`src/rtl/uart_8n1_tx_scheduler.sv`:
```
// Round-robin scheduler sharing one UART 8N1 transmitter among N requesters, with baud-change sequencing.
// Optional build macro UART_8N1_TX_SCHED_LOCK_EN adds req_lock to let the last granted lane keep the transmitter.
module uart_8n1_tx_scheduler #(
    parameter int N                = 4,
    parameter int GEN_RESET_CYCLES = 2
) (
    input  logic                 clk_src,
    input  logic                 reset,
    input  logic [N-1:0]         req_valid,
    input  logic [8*N-1:0]       req_data,
`ifdef UART_8N1_TX_SCHED_LOCK_EN
    input  logic [N-1:0]         req_lock,
`endif
    output logic [N-1:0]         req_ready,
    output logic [7:0]           tx_data,
    output logic                 tx_start,
    input  logic                 tx_busy,
    input  logic [1:0]           cfg_baud_rate,
    input  logic                 cfg_update,
    output logic [1:0]           baud_rate,
    output logic                 clk_gen_reset,
    output logic                 cfg_pending,
    output logic [$clog2(N)-1:0] grant
);
    localparam logic [1:0] UART_8N1_BAUD_9600   = 2'd0;
    localparam logic [1:0] UART_8N1_BAUD_19200  = 2'd1;
    localparam logic [1:0] UART_8N1_BAUD_38400  = 2'd2;
    localparam logic [1:0] UART_8N1_BAUD_115200 = 2'd3;
    localparam int GW = $clog2(N);
    localparam int CW = $clog2(GEN_RESET_CYCLES + 1);

    typedef enum logic [1:0] {IDLE, START, DRAIN, RECONF} state_t;

    state_t          state;
    state_t          state_next;
    logic            busy_m;
    logic            busy_s;
    logic [1:0]      cfg_next;
    logic [CW-1:0]   gen_cnt;
    logic            found;
    logic            accept;
    logic            enter_reconf;
    logic [GW-1:0]   sel;
    logic [GW-1:0]   idx;

    always_ff @(posedge clk_src) begin
        if (reset) state <= IDLE;
        else       state <= state_next;
    end

    // Arbitration and next-state: reconfiguration outranks data in IDLE.
    always_comb begin
        found        = 1'b0;
        sel          = grant;
        idx          = grant;
        state_next   = state;
        accept       = 1'b0;
        enter_reconf = 1'b0;
        for (int k = 1; k <= N; k++) begin
            idx = GW'((int'(grant) + k) % N);
            if (!found && req_valid[idx]) begin
                found = 1'b1;
                sel   = idx;
            end
        end
`ifdef UART_8N1_TX_SCHED_LOCK_EN
        if (req_lock[grant] && req_valid[grant]) begin
            found = 1'b1;
            sel   = grant;
        end
`endif
        case (state)
            IDLE: begin
                if (cfg_pending) begin
                    enter_reconf = 1'b1;
                    state_next   = RECONF;
                end else if (found) begin
                    accept     = 1'b1;
                    state_next = START;
                end
            end
            START:   if (busy_s)         state_next = DRAIN;
            DRAIN:   if (!busy_s)        state_next = IDLE;
            RECONF:  if (gen_cnt == '0)  state_next = IDLE;
            default:                     state_next = IDLE;
        endcase
    end

    always_ff @(posedge clk_src) begin
        if (reset) begin
            busy_m        <= 1'b0;
            busy_s        <= 1'b0;
            req_ready     <= '0;
            tx_data       <= 8'h00;
            tx_start      <= 1'b0;
            baud_rate     <= UART_8N1_BAUD_9600;
            cfg_next      <= UART_8N1_BAUD_9600;
            cfg_pending   <= 1'b0;
            clk_gen_reset <= 1'b0;
            gen_cnt       <= '0;
            grant         <= GW'(N - 1);
        end else begin
            busy_m    <= tx_busy;
            busy_s    <= busy_m;
            req_ready <= '0;
            // tx_start is registered off the START state so it rises one edge after acceptance.
            tx_start  <= (state == START) && !busy_s;
            if (accept) begin
                req_ready <= N'(1) << sel;
                tx_data   <= req_data[8*sel +: 8];
                grant     <= sel;
            end
            // A fresh strobe beats the clear on RECONF entry, so it schedules another RECONF.
            if (cfg_update) begin
                cfg_next    <= cfg_baud_rate;
                cfg_pending <= 1'b1;
            end else if (enter_reconf) begin
                cfg_pending <= 1'b0;
            end
            if (enter_reconf) begin
                baud_rate     <= cfg_next;
                clk_gen_reset <= 1'b1;
                gen_cnt       <= CW'(GEN_RESET_CYCLES - 1);
            end else if (state == RECONF) begin
                if (gen_cnt == '0) clk_gen_reset <= 1'b0;
                else               gen_cnt       <= gen_cnt - 1'b1;
            end
        end
    end
endmodule

```
`config.mk`:
```
export PLATFORM = asap7
export DESIGN_NAME = uart_8n1_tx_scheduler
export DESIGN_NICKNAME = d
export VERILOG_FILES = /design/src/rtl/uart_8n1_tx_scheduler.sv
export SDC_FILE = /design/constraint.sdc
export NUM_CORES = 1
export LEC_CHECK = 0
export BUFFER_PORTS_ARGS = -buffer_cell BUFx2_ASAP7_75t_R
export CELL_PAD_IN_SITES_DETAIL_PLACEMENT = 1
export CELL_PAD_IN_SITES_GLOBAL_PLACEMENT = 1
export CORE_ASPECT_RATIO = 1.4
export CORE_MARGIN = 1
export CORE_UTILIZATION = 40
export CORNER = TC
export CTS_BUF_LIST = BUFx4_ASAP7_75t_R BUFx8_ASAP7_75t_R
export DETAILED_ROUTE_END_ITERATION = 16
export GPL_ROUTABILITY_DRIVEN = 0
export GPL_TIMING_DRIVEN = 0
export PLACE_DENSITY_LB_ADDON = 0.1
export SLEW_MARGIN = 30
export SYNTH_ARGS = -nofsm -noshare
export SYNTH_HDL_FRONTEND = slang
export SYNTH_SLANG_ARGS = --single-unit
```
`constraint.sdc`:
```
# times in ps, capacitances in fF
create_clock -name clk_src -period 360 [get_ports clk_src]
set_clock_uncertainty 15 [all_clocks]
set_input_delay 18 -clock clk_src [delete_from_list [all_inputs] [get_ports clk_src]]
set_output_delay 18 -clock clk_src [all_outputs]
set_load 2 [all_outputs]
```
`asap7_excerpts/config.mk`:
```
# Some lines of asap7/config.mk
# The design's config.mk overrides what is set with ?=.
export DONT_USE_CELLS          = *x1p*_ASAP7* *xp*_ASAP7*
export DONT_USE_CELLS          += SDF* ICG*
export MIN_ROUTING_LAYER       ?= M2
export MIN_CLK_ROUTING_LAYER   ?= M4
export MAX_ROUTING_LAYER       ?= M7
```
`asap7_excerpts/tech.lef`:
```
# Some lines of asap7/lef/asap7_tech_1x_201209.lef
LAYER M1
  TYPE ROUTING ;
  DIRECTION VERTICAL ;
  PITCH 0.036 ;
  WIDTH 0.018 ;
END M1
LAYER M2
  TYPE ROUTING ;
  DIRECTION HORIZONTAL ;
  WIDTH 0.018 ;
  PITCH 0.045 0.036 ;
END M2
LAYER M3
  TYPE ROUTING ;
  DIRECTION VERTICAL ;
  PITCH 0.036 ;
  WIDTH 0.018 ;
END M3
LAYER M4
  TYPE ROUTING ;
  DIRECTION HORIZONTAL ;
  PITCH 0.048 ;
  WIDTH 0.024 ;
END M4
LAYER M5
  TYPE ROUTING ;
  DIRECTION VERTICAL ;
  PITCH 0.048 ;
  WIDTH 0.024 ;
END M5
LAYER M6
  TYPE ROUTING ;
  DIRECTION HORIZONTAL ;
  PITCH 0.064 ;
  WIDTH 0.032 ;
END M6
LAYER M7
  TYPE ROUTING ;
  DIRECTION VERTICAL ;
  PITCH 0.064 ;
  WIDTH 0.032 ;
  TYPE ROUTING ;
  DIRECTION VERTICAL ;
END M7
# Some lines of asap7/lef/asap7sc7p5t_28_R_1x_220121a.lef
SITE asap7sc7p5t
  CLASS CORE ;
  SIZE 0.054 BY 0.270 ;
END asap7sc7p5t
```
`asap7_excerpts/setRC.tcl`:
```
# Some lines of asap7/setRC.tcl
# kohm/um and fF/um, for estimates until the routed wires are extracted.
set_layer_rc -layer M2 -resistance 4.62311E-02 -capacitance 1.84542E-01
set_layer_rc -layer M3 -resistance 3.63251E-02 -capacitance 1.53955E-01
set_layer_rc -layer M4 -resistance 2.03083E-02 -capacitance 1.89434E-01
set_layer_rc -layer M5 -resistance 1.93005E-02 -capacitance 1.71593E-01
set_layer_rc -layer M6 -resistance 1.18619E-02 -capacitance 1.76146E-01
set_layer_rc -layer M7 -resistance 1.25311E-02 -capacitance 1.47030E-01
set_wire_rc -signal -resistance 3.23151E-02 -capacitance 1.73323E-01
set_wire_rc -clock -resistance 5.13971E-02 -capacitance 1.44549E-01
```
`asap7_excerpts/cells.lib`:
```
/* Excerpt of the cell library that the flow read, with its values unchanged. It holds, for a
   selection of cell families, the type with the most total area after synthesis (run 1). It also
   covers part of the worst setup path after layout (run 1). Some of that path's arcs have their
   delay table, in full. Where several tables fit an arc's edges, the slowest sets its delay; tables
   that set no delay on this path are left out. All files have the units and conditions of the
   first. Other cells, attributes and tables are omitted. */
/* asap7/lib/NLDM/asap7sc7p5t_AO_RVT_TT_nldm_211120.lib.gz */
library (asap7sc7p5t_AO_RVT_TT_nldm_211120) {
  delay_model : table_lookup;
  capacitive_load_unit (1,ff);
  leakage_power_unit : "1pW";
  time_unit : "1ps";
  voltage_unit : "1V";
  nom_temperature : 25;
  nom_voltage : 0.7;
  operating_conditions (PVT_0P7V_25C) {
    process : 1;
    temperature : 25;
    voltage : 0.7;
  }
  lu_table_template (delay_template_7x7_x1) {
    variable_1 : input_net_transition;
    variable_2 : total_output_net_capacitance;
  }
  cell (AO221x1_ASAP7_75t_R) {
    area : 0.1458;
    leakage_power () {
      value : 116.07;
    }
    pin (Y) {
      direction : output;
      function : "(A1 * A2) + (B1 * B2) + (C)";
    }
    pin (A1) {
      direction : input;
      capacitance : 0.47191;
      rise_capacitance : 0.464921;
      fall_capacitance : 0.47191;
    }
    pin (A2) {
      direction : input;
      capacitance : 0.437606;
      rise_capacitance : 0.435392;
      fall_capacitance : 0.437606;
    }
    pin (B1) {
      direction : input;
      capacitance : 0.517836;
      rise_capacitance : 0.517645;
      fall_capacitance : 0.517836;
    }
    pin (B2) {
      direction : input;
      capacitance : 0.484954;
      rise_capacitance : 0.484954;
      fall_capacitance : 0.479405;
    }
    pin (C) {
      direction : input;
      capacitance : 0.481658;
      rise_capacitance : 0.475252;
      fall_capacitance : 0.481658;
    }
  }
  cell (AO22x1_ASAP7_75t_R) {
    area : 0.13122;
    pin (Y) {
      direction : output;
      function : "(A1 * A2) + (B1 * B2)";
      timing () {
        related_pin : "A2";
        timing_sense : positive_unate;
        timing_type : combinational;
        when : "(A1 * !B1 * B2)";
        cell_rise (delay_template_7x7_x1) {
          index_1 ("5, 10, 20, 40, 80, 160, 320");
          index_2 ("0.72, 1.44, 2.88, 5.76, 11.52, 23.04, 46.08");
          values ( \
            "21.4434, 25.0769, 31.4204, 43.1537, 66.0302, 111.507, 202.309", \
            "22.9466, 26.574, 32.9171, 44.655, 67.5359, 113.016, 203.82", \
            "26.2418, 29.8596, 36.2066, 47.9549, 70.8388, 116.329, 207.138", \
            "31.8018, 35.4712, 41.8559, 53.6247, 76.536, 122.041, 212.85", \
            "39.4461, 43.2104, 49.6956, 61.5817, 84.5814, 130.107, 220.925", \
            "49.8044, 53.8199, 60.4123, 72.3205, 95.351, 141.084, 231.898", \
            "63.2217, 67.6722, 74.704, 86.7974, 109.601, 155.272, 246.215" \
          );
        }
      }
    }
    pin (A1) {
      direction : input;
      capacitance : 0.373286;
      rise_capacitance : 0.373286;
      fall_capacitance : 0.372736;
    }
    pin (A2) {
      direction : input;
      capacitance : 0.408576;
      rise_capacitance : 0.404259;
      fall_capacitance : 0.408576;
    }
    pin (B1) {
      direction : input;
      capacitance : 0.396932;
      rise_capacitance : 0.396932;
      fall_capacitance : 0.391589;
    }
    pin (B2) {
      direction : input;
      capacitance : 0.423442;
      rise_capacitance : 0.423442;
      fall_capacitance : 0.423239;
    }
  }
}
/* asap7/lib/NLDM/asap7sc7p5t_INVBUF_RVT_TT_nldm_220122.lib.gz */
library (asap7sc7p5t_INVBUF_RVT_TT_nldm_211120) {
  lu_table_template (delay_template_7x7_x1) {
    variable_1 : input_net_transition;
    variable_2 : total_output_net_capacitance;
  }
  cell (BUFx2_ASAP7_75t_R) {
    area : 0.0729;
    pin (Y) {
      direction : output;
      function : "A";
      timing () {
        related_pin : "A";
        timing_sense : positive_unate;
        timing_type : combinational;
        cell_rise (delay_template_7x7_x1) {
          index_1 ("5, 10, 20, 40, 80, 160, 320");
          index_2 ("1.44, 2.88, 5.76, 11.52, 23.04, 46.08, 92.16");
          values ( \
            "17.1391, 20.4947, 26.5415, 38.1179, 60.9729, 106.576, 197.685", \
            "18.9382, 22.2233, 28.3809, 39.8884, 62.7182, 108.327, 199.436", \
            "22.2077, 25.515, 31.5351, 43.0399, 65.9169, 111.526, 202.637", \
            "27.6291, 31.04, 37.1229, 48.6769, 71.4952, 117.088, 208.215", \
            "34.9755, 38.488, 44.615, 56.2311, 79.1033, 124.755, 215.846", \
            "44.65, 48.4698, 54.6971, 66.3408, 89.2373, 135.164, 226.117", \
            "56.8816, 61.3067, 67.9985, 79.7046, 102.412, 148.057, 239.265" \
          );
        }
      }
    }
    pin (A) {
      direction : input;
      capacitance : 0.534279;
      rise_capacitance : 0.534279;
      fall_capacitance : 0.53423;
    }
  }
  cell (INVx1_ASAP7_75t_R) {
    area : 0.04374;
    leakage_power () {
      value : 51.1588;
    }
    pin (Y) {
      direction : output;
      function : "!A";
    }
    pin (A) {
      direction : input;
      capacitance : 0.619928;
      rise_capacitance : 0.619928;
      fall_capacitance : 0.619647;
    }
  }
}
/* asap7/lib/NLDM/asap7sc7p5t_OA_RVT_TT_nldm_211120.lib.gz */
library (asap7sc7p5t_OA_RVT_TT_nldm_211120) {
  cell (OA211x2_ASAP7_75t_R) {
    area : 0.11664;
    leakage_power () {
      value : 158.446;
    }
    pin (Y) {
      direction : output;
      function : "(A1 * B * C) + (A2 * B * C)";
    }
    pin (A1) {
      direction : input;
      capacitance : 0.488092;
      rise_capacitance : 0.483123;
      fall_capacitance : 0.488092;
    }
    pin (A2) {
      direction : input;
      capacitance : 0.516908;
      rise_capacitance : 0.516651;
      fall_capacitance : 0.516908;
    }
    pin (B) {
      direction : input;
      capacitance : 0.393812;
      rise_capacitance : 0.393812;
      fall_capacitance : 0.387549;
    }
    pin (C) {
      direction : input;
      capacitance : 0.404454;
      rise_capacitance : 0.404454;
      fall_capacitance : 0.395856;
    }
  }
}
/* asap7/lib/NLDM/asap7sc7p5t_SEQ_RVT_TT_nldm_220123.lib */
library (asap7sc7p5t_SEQ_RVT_TT_nldm_220123) {
  lu_table_template (delay_template_7x7) {
    variable_1 : input_net_transition;
    variable_2 : total_output_net_capacitance;
  }
  cell (DFFHQNx1_ASAP7_75t_R) {
    area : 0.2916;
    leakage_power () {
      value : 229.737;
    }
    pin (QN) {
      direction : output;
      function : "IQN";
      timing () {
        related_pin : "CLK";
        timing_sense : non_unate;
        timing_type : rising_edge;
        cell_rise (delay_template_7x7) {
          index_1 ("5, 10, 20, 40, 80, 160, 320");
          index_2 ("0.72, 1.44, 2.88, 5.76, 11.52, 23.04, 46.08");
          values ( \
            "46.8856, 51.7585, 59.6949, 73.0025, 96.6372, 142.289, 233.065", \
            "48.6113, 53.4897, 61.4278, 74.7336, 98.3684, 144.016, 234.801", \
            "51.8696, 56.7494, 64.6866, 77.9935, 101.628, 147.28, 238.056", \
            "57.2704, 62.1524, 70.0953, 83.3979, 107.046, 152.682, 243.462", \
            "64.7174, 69.5804, 77.5282, 90.8352, 114.478, 160.117, 250.894", \
            "74.8327, 79.7006, 87.6505, 100.964, 124.6, 170.263, 261.046", \
            "88.0252, 92.9301, 100.866, 114.184, 137.832, 183.475, 274.383" \
          );
        }
      }
    }
    pin (CLK) {
      direction : input;
      capacitance : 0.474736;
      rise_capacitance : 0.474467;
      fall_capacitance : 0.474736;
    }
    pin (D) {
      direction : input;
      capacitance : 0.558822;
      rise_capacitance : 0.558822;
      fall_capacitance : 0.555706;
    }
    ff (IQN,IQNN) {
      clocked_on : "CLK";
      next_state : "!D";
    }
  }
}
/* asap7/lib/NLDM/asap7sc7p5t_SIMPLE_RVT_TT_nldm_211120.lib.gz */
library (asap7sc7p5t_SIMPLE_RVT_TT_nldm_211120) {
  cell (AND2x2_ASAP7_75t_R) {
    area : 0.08748;
    leakage_power () {
      value : 149.786;
    }
    pin (Y) {
      direction : output;
      function : "(A * B)";
    }
    pin (A) {
      direction : input;
      capacitance : 0.483326;
      rise_capacitance : 0.483326;
      fall_capacitance : 0.470103;
    }
    pin (B) {
      direction : input;
      capacitance : 0.526322;
      rise_capacitance : 0.526025;
      fall_capacitance : 0.526322;
    }
  }
}
```
Cells and area after synthesis (run 1), for the excerpt's cell types.
Cells by type: DFFHQNx1 (number 27, area 7.873 um2); AND2x2 (number 30, area 2.624 um2); OA211x2 (number 17, area 1.983 um2); AO221x1 (number 9, area 1.312 um2); INVx1 (number 28, area 1.225 um2); AO22x1 (number 8, area 1.050 um2); BUFx2 (number 7, area 0.510 um2); other types (17) (number 73, area 7.582 um2); all cells (number 199, area 24.159 um2).

Cell delays on the worst setup path of the routed design (run 1). Extracted parasitics: loads include the wires, and delays are computed at the effective capacitance, not at the whole load.

Kind: register to register. Clock arrival at the launching flip-flop: 56.5 ps.

Arcs: DFFHQNx1 (timing arc CLK to QN, edge in and out rise to rise, wire delay to the input 0.0 ps, input slew 31.8 ps, fanout 4, output load 3.58 fF, arc delay 70.9 ps, output arrival 127.4 ps); NAND2x1 (timing arc A to Y, edge in and out rise to fall, wire delay to the input 0.3 ps, input slew 43.9 ps, fanout 3, output load 3.26 fF, arc delay 23.1 ps, output arrival 150.8 ps); OA211x2 (timing arc B to Y, edge in and out fall to fall, wire delay to the input 0.5 ps, input slew 28.3 ps, fanout 1, output load 0.57 fF, arc delay 40.9 ps, output arrival 192.1 ps); BUFx2 (timing arc A to Y, edge in and out fall to fall, wire delay to the input 0.0 ps, input slew 12.5 ps, fanout 10, output load 6.37 fF, arc delay 29.8 ps, output arrival 222.0 ps); OAI21x1 (timing arc A1 to Y, edge in and out fall to rise, wire delay to the input 1.2 ps, input slew 27.6 ps, fanout 2, output load 1.02 fF, arc delay 18.1 ps, output arrival 241.2 ps); BUFx2 (timing arc A to Y, edge in and out rise to rise, wire delay to the input 0.0 ps, input slew 20.6 ps, fanout 10, output load 5.98 fF, arc delay 31.8 ps, output arrival 273.0 ps); AO22x1 (timing arc A2 to Y, edge in and out rise to rise, wire delay to the input 0.8 ps, input slew 31.3 ps, fanout 1, output load 0.79 fF, arc delay 29.7 ps, output arrival 303.5 ps); AO221x2 (timing arc B1 to Y, edge in and out rise to rise, wire delay to the input 0.1 ps, input slew 13.3 ps, fanout 1, output load 0.79 fF, arc delay 28.7 ps, output arrival 332.3 ps).

Data arrival time: 332.4 ps. Required time: 388.6 ps. Path slack: 56.2 ps.

==> results of run 1 <==
-- critical path: stages (launching register included) --
cell and delay (ps):
DFFHQNx1 71, NAND2x1 23, OA211x2 41, BUFx2 30
OAI21x1 18, BUFx2 32, AO22x1 30, AO221x2 29
-- cells in the mapped netlist (all sizes together) --
| cell type | number | area share |
|---|---|---|
| AND2 | 30 | 0.11 |
| AND3 | 14 | 0.051 |
| AND4 | 1 | 0.0042 |
| AO21 | 6 | 0.022 |
| AO22 | 8 | 0.043 |
| AO221 | 17 | 0.11 |
| AOI21 | 3 | 0.014 |
| AOI22 | 1 | 0.0060 |
| BUF | 9 | 0.031 |
| DFFHQN | 27 | 0.33 |
| INV | 28 | 0.051 |
| NAND2 | 10 | 0.036 |
| NAND3 | 1 | 0.0066 |
| NOR2 | 4 | 0.014 |
| OA21 | 10 | 0.042 |
| OA211 | 17 | 0.082 |
| OAI21 | 4 | 0.019 |
| OR2 | 5 | 0.019 |
| OR3 | 2 | 0.0072 |
| OR4 | 2 | 0.0084 |
-- registers in the layout, indices dropped and copies added, names as in the netlist --
signal,count
grant,2
baud_rate,2
tx_data,8
busy_s,1
clk_gen_reset,1
busy_m,1
state,2
req_ready,4
gen_cnt,2
cfg_pending,1
cfg_next,2
tx_start,1
-- logic make-up after synthesis --
logic type / synth area share
and+or+nand+nor: 0.256
AOI/OAI and AO/OA: 0.337
buffers and inverters: 0.0815
DFF: 0.326
-- power groups by stage --
stage | clock [mW] | sequential, mW | combinational (mW)
finish | 0.0463 | 0.112 | 0.112
global placement | 0 | 0.116 | 0.108
detailed placement | 0 | 0.116 | 0.109
floorplan | 0 | 0.116 | 0.0822
global route | 0.0495 | 0.113 | 0.119
CTS | 0.0476 | 0.112 | 0.114
-- area by class of cell --
| type | count | area [um2] | area share |
|---|---|---|---|
| repair buffers | 82 | 5.98 | 0.184 |
| inverters | 28 | 1.22 | 0.0377 |
| multi-input cells | 135 | 14.3 | 0.441 |
| well taps | 66 | 1.92 | 0.0592 |
| flip-flops and latches | 27 | 7.87 | 0.242 |
| plain buffers | 9 | 0.744 | 0.0229 |
| clock buffers | 3 | 0.306 | 0.00943 |
| clock inverters | 1 | 0.117 | 0.00359 |
-- per-layer routing --
metal | up-vias | GRT usage
M7 | - | 0
M6 | 0 | 0
M5 | 0 | 0.0220
M4 | 27 | 0.0214
M3 | 91 | 0.148
M2 | 1091 | 0.154
M1 | 880 | -
-- through the flow --
stage / util / power, mW / instance area [um2] / worst slack [ps]
floorplan: - / 0.198 / 24.2 / 78.1
global placement: 0.522 / 0.225 / 30.4 / 58.2
detailed placement: 0.522 / 0.225 / 30.4 / 58.3
CTS: 0.558 / 0.274 / 32.5 / 55.3
global route: 0.558 / 0.282 / 32.5 / 45.3
finish: 0.558 / 0.271 / 32.5 / 56.2
-- final timing paths --
| kind | endpoint | slack [ps] | startpoint |
|---|---|---|---|
| setup / recovery | tx_data[0]$_SDFFE_PP0P_ | 56 | grant[0]$_SDFFE_PP1P_ |
| hold / removal | tx_data[1]$_SDFFE_PP0P_ | 8 | req_data[1] |
| setup reg to reg | tx_data[0]$_SDFFE_PP0P_ | 56 | grant[0]$_SDFFE_PP1P_ |
| hold reg to reg | busy_s$_SDFF_PP0_ | 34 | busy_m$_SDFF_PP0_ |
==> qor.csv, run 1 <==
metric,value,unit
nets,328,
fill count,469,
layout cell share with drive strength beyond 1,0.579,
DRT M2 WL,228,um
IO buf count,59,
CP Capture Type,flop,
die footprint,95.9,um2
register area share after synthesis,0.326,
Worst Reg2Reg Path Length in Cells,7,
Area Growth Syn to Fin,34.5,%
Sequential Power Share,0.414,
wire length per cell,1.58,um
post-synth cell types,24,
max_slew headroom,0.776,
total wire length,553,um
vias in the first global route,2138,
LEAKAGE,27.7,nW
Critical Path RT,389,ps
CTS tree,built,
"commonest non-fill, non-tap cell in the layout",BUFx2,
first-pass GRT wire length,909,um
period utilization,0.844,
worst slew pin tran,71.8,ps
f_max,3290,MHz
total track usage,0.0714,
"Net Count, Synth",241,
DR top layer,M5,
final setup fails,0,
Sw Pwr,0.0880,mW
"CTS clk-pin slew, worst paths",32,ps
DR pass1 iterations,4,
Internal,0.183,mW
Detail Route M3 WL,263,um
clock power share,0.171,
DRC,0,
via count,2089,
post-route insts no fill,351,
Syn Area/Cell,0.121,um2
Hold Crit Depth,4,
maximum fanout along the worst path,10,
CTS H-tree lvls,1,
Final min period,304,ps
Routed Antenna Nets,0,
Cells after Synth,199,
hold_ws,7.78,ps
Comb pwr share,0.415,
RSZ-0062 raised after global routing,no,
CTS Buffer Depth,2,
Initial DRC Count,33,
status,"finished, final reports clean",
Seq cells post-synth,27,
Setup CP Type,flop to flop,
CP arrival,332,ps
cts hold-fix bufs,23,
most frequent cells in the layout,"BUFx2, AND2x2, INVx1",
HPWL Detailed,428,um
clock latency on the worst-skew pair,57,ps
Congestion Overflow GR,0,
critical path startpoint category,flop,
TritonCTS Buffers,3,
synthesized area,24.2,um2
max cap viols,0,
root buf cell,BUFx4,
Via-to-Cell Ratio,5.95,
CORE AREA,58.2,um2
CTS sink count,27,
Pins Over Slew Limit,0,
WL M4,37,um
sw frac,0.324,
Hold Crit Class,input pin to flop,
DIE WIDTH,8.57,um
setup TNS,0,ps
Placed Cells,324,
Cell Pwr Density,8350,nW/um2
post-CTS sizing,0,
chip height,11.2,um
final hold violations,0,
I/O pins,61,
largest net degree at the start of global routing,18,
antenna cells,0,
postcts setup bufs,0,
row count,33,
initial core utilization,0.415,
VDD IR max,0.00207,V
YS warnings,1,
Power figures use the tool's default switching activity.
==> run 2, diff against run 1 <==
--- a/config.mk
+++ b/config.mk
@@ -5,12 +5,13 @@
 export SDC_FILE = /design/constraint.sdc
 export NUM_CORES = 1
 export LEC_CHECK = 0
+export ABC_AREA = 1
 export BUFFER_PORTS_ARGS = -buffer_cell BUFx2_ASAP7_75t_R
 export CELL_PAD_IN_SITES_DETAIL_PLACEMENT = 1
 export CELL_PAD_IN_SITES_GLOBAL_PLACEMENT = 1
 export CORE_ASPECT_RATIO = 1.4
 export CORE_MARGIN = 1
-export CORE_UTILIZATION = 40
+export CORE_UTILIZATION = 41
 export CORNER = TC
 export CTS_BUF_LIST = BUFx4_ASAP7_75t_R BUFx8_ASAP7_75t_R
 export DETAILED_ROUTE_END_ITERATION = 16
==> constraint.sdc (replaced) <==
# times in ps, capacitances in fF
create_clock -name clk_src -period 305 [get_ports clk_src]
set_clock_uncertainty 15 [all_clocks]
set_input_delay 15.25 -clock clk_src [delete_from_list [all_inputs] [get_ports clk_src]]
set_output_delay 15.25 -clock clk_src [all_outputs]
set_load 2 [all_outputs]
==> qor.csv, run 2 <==
metric,value,unit,change
status,"complete, but fails checks",,"was finished, final reports clean"
violated checks,setup timing,,
max_slew headroom,0.821,,was 0.776
Seq cells post-synth,27,,unchanged
chip height,11.8,um,was 11.2 um
DRC,0,,unchanged
VDD IR max,0.00640,V,was 0.00207 V
f_max,2910,MHz,was 3290 MHz
CTS H-tree lvls,1,,unchanged
row count,36,,was 33
IO buf count,60,,was 59
Congestion Overflow GR,0,,unchanged
WL M4,48,um,was 37 um
post-synth cell types,27,,was 24
Cells after Synth,240,,was 199
critical path startpoint category,flop,,unchanged
HPWL Detailed,488,um,was 428 um
top_reg_cell synth,DFFHQNx1,,unchanged
"Net Count, Synth",282,,was 241
R2R Setup Slk,-38,ps,was 56 ps
final hold violations,0,,unchanged
Pins Over Slew Limit,0,,unchanged
post-synth top area cell,DFFHQNx1,,unchanged
Regs by FF count,"tx_data: 8 flops, req_ready: 4 flops",,unchanged
register area share after synthesis,0.279,,was 0.326
max reg flops,8,,unchanged
Detail Route M3 WL,408,um,was 263 um
wire length per cell,1.67,um,was 1.58 um
Synth top area share,0.279,,was 0.326
worst slew pin tran,57.2,ps,was 71.8 ps
Via-to-Cell Ratio,5.56,,was 5.95
final setup fails,14,,was 0
Routed Antenna Nets,0,,unchanged
max cap viols,0,,unchanged
CTS tree,built,,unchanged
via count,2497,,was 2089
Final min period,343,ps,was 304 ps
synth top area cells,"DFFHQNx1, NAND2x1, AOI21x1, OAI21x1, NAND3x1",,"was DFFHQNx1, AND2x2, OA211x2, AO221x1, AO221x2"
Placed Cells,372,,was 324
total wire length,752,um,was 553 um
"Most flops, register",tx_data,,unchanged
Area Growth Syn to Fin,48.3,%,was 34.5%
total track usage,0.0920,,was 0.0714
Setup CP Type,flop to flop,,unchanged
Syn Area/Cell,0.118,um2,was 0.121 um2
CP Capture Type,flop,,unchanged
antenna cells,0,,unchanged
Critical Path RT,333,ps,was 389 ps
setup TNS,-457,ps,was 0 ps
Cell Pwr Density,22500,nW/um2,was 8350 nW/um2
Initial DRC Count,17,,was 33
DIE WIDTH,9.01,um,was 8.57 um
most frequent cells in the layout,"BUFx2, INVx1, NAND2x1, DFFHQNx1, AOI21x1",,"was BUFx2, AND2x2, INVx1"
CORE AREA,67.7,um2,was 58.2 um2
die footprint,107,um2,was 95.9 um2
Hold Crit Class,input pin to flop,,unchanged
vias in the first global route,2744,,was 2138
DRT M2 WL,253,um,was 228 um
synthesized area,28.2,um2,was 24.2 um2
setup ws final,-38.5,ps,was 56.2 ps
DR pass1 iterations,3,,was 4
CP arrival,371,ps,was 332 ps
layout cell share with drive strength beyond 1,0.507,,was 0.579
YS warnings,1,,unchanged
first-pass GRT wire length,1.24,mm,was 909 um
I/O pins,61,,unchanged
nets,420,,was 328
LEAKAGE,35.0,nW,was 27.7 nW
"CTS clk-pin slew, worst paths",27,ps,was 32 ps
largest net degree at the start of global routing,15,,was 18
"FFs w/ async S/R, synth",0,,unchanged
"commonest non-fill, non-tap cell in the layout",BUFx2,,unchanged
Post-synth top cells,"NAND2x1, INVx1, DFFHQNx1",,"was AND2x2, INVx1, DFFHQNx1"
TritonCTS Buffers,3,,unchanged
maximum fanout along the worst path,6,,was 10
CTS Buffer Depth,2,,unchanged
root buf cell,BUFx4,,unchanged
post-route insts no fill,449,,was 351
cell with the most instances after synthesis,NAND2x1,,was AND2x2
RSZ-0062 raised after global routing,yes,,was no
power consumption,0.944,mW,was 0.271 mW
period utilization,1.13,,was 0.844
initial core utilization,0.417,,was 0.415
CTS sink count,27,,unchanged
clock latency on the worst-skew pair,54,ps,was 57 ps
run 2: area by class of cell:
cell class / count / area, um2
Timing Repair Buffer: 133 / 10.3
Buffer: 9 / 1.24
Fill cell: 583 / 25.8
Clock buffer: 4 / 0.408
Sequential cell: 27 / 7.87
Multi-Input combinational cell: 169 / 18.4
Inverter: 35 / 1.62
Tap cell: 72 / 2.10
run 2: logic make-up after synthesis:
family	after synthesis	synth area share
AOI/OAI and AO/OA	73	0.283
DFF	27	0.279
and+or+nand+nor	95	0.336
xor gates and xnor gates	1	0.00568
buffers and inverters	44	0.0965
run 2: critical path, stage by stage (launching register included):
cell and delay [ps]:
DFFHQNx1 74, BUFx3 30, XOR2x2 44, INVx4 14, NOR2x2 14, NOR2x2 19
BUFx3 24, AOI21x1 16, BUFx6f 24, OAI21x1 12, NAND2x1 17, AOI21x1 13
AOI21x1 13
run 2: timing repair:
action                                 in CTS  in global routing
cloned                                      3                  0
setup endpoints to repair                  14                 14
endpoints found under the hold margin      16                  0
gates resized for setup                    14                  0
setup buffers                              13                  2
pin swaps                                  14                  2
hold buffers                               55                  0
run 2: per-layer routing:
layer,part of all wire,up-vias,GRT usage
M6,0,0,0
M7,0,-,0
M1,-,1053,-
M5,0.055,0,0.0282
M3,0.54,112,0.220
M4,0.064,38,0.0187
M2,0.34,1294,0.174
run 2: power by group:
group | internal, mW | total (mW) | switching [mW]
Sequential | 0.159 | 0.179 | 0.0199
Combinational | 0.315 | 0.710 | 0.395
Clock | 0.0238 | 0.0539 | 0.0301
Total | 0.499 | 0.944 | 0.445
run 2: worst paths after layout:
| check | from | endpoint | depth (start not counted) |
|---|---|---|---|
| worst max-delay path | grant[0]$_SDFFE_PP1P_ | tx_data[5]$_SDFFE_PP0P_ | 12 |
| worst min-delay path | req_data[4] | tx_data[4]$_SDFFE_PP0P_ | 6 |
| worst max register to register | grant[0]$_SDFFE_PP1P_ | tx_data[5]$_SDFFE_PP0P_ | 12 |
| worst min register to register | busy_m$_SDFF_PP0_ | busy_s$_SDFF_PP0_ | 1 |
run 2: metrics by stage:
| stage | hold slack [ps] | setup slack (ps) | area (um2) | util |
|---|---|---|---|---|
| floorplan | 7.31 | -34.4 | 28.6 | - |
| global placement | 24.3 | -62.9 | 35.0 | 0.517 |
| detailed placement | 24.3 | -63.4 | 35.0 | 0.517 |
| CTS | 0.384 | -33.3 | 41.7 | 0.616 |
| global route | 0.805 | -52.0 | 41.9 | 0.619 |
| finish | 0.650 | -38.5 | 41.9 | 0.619 |
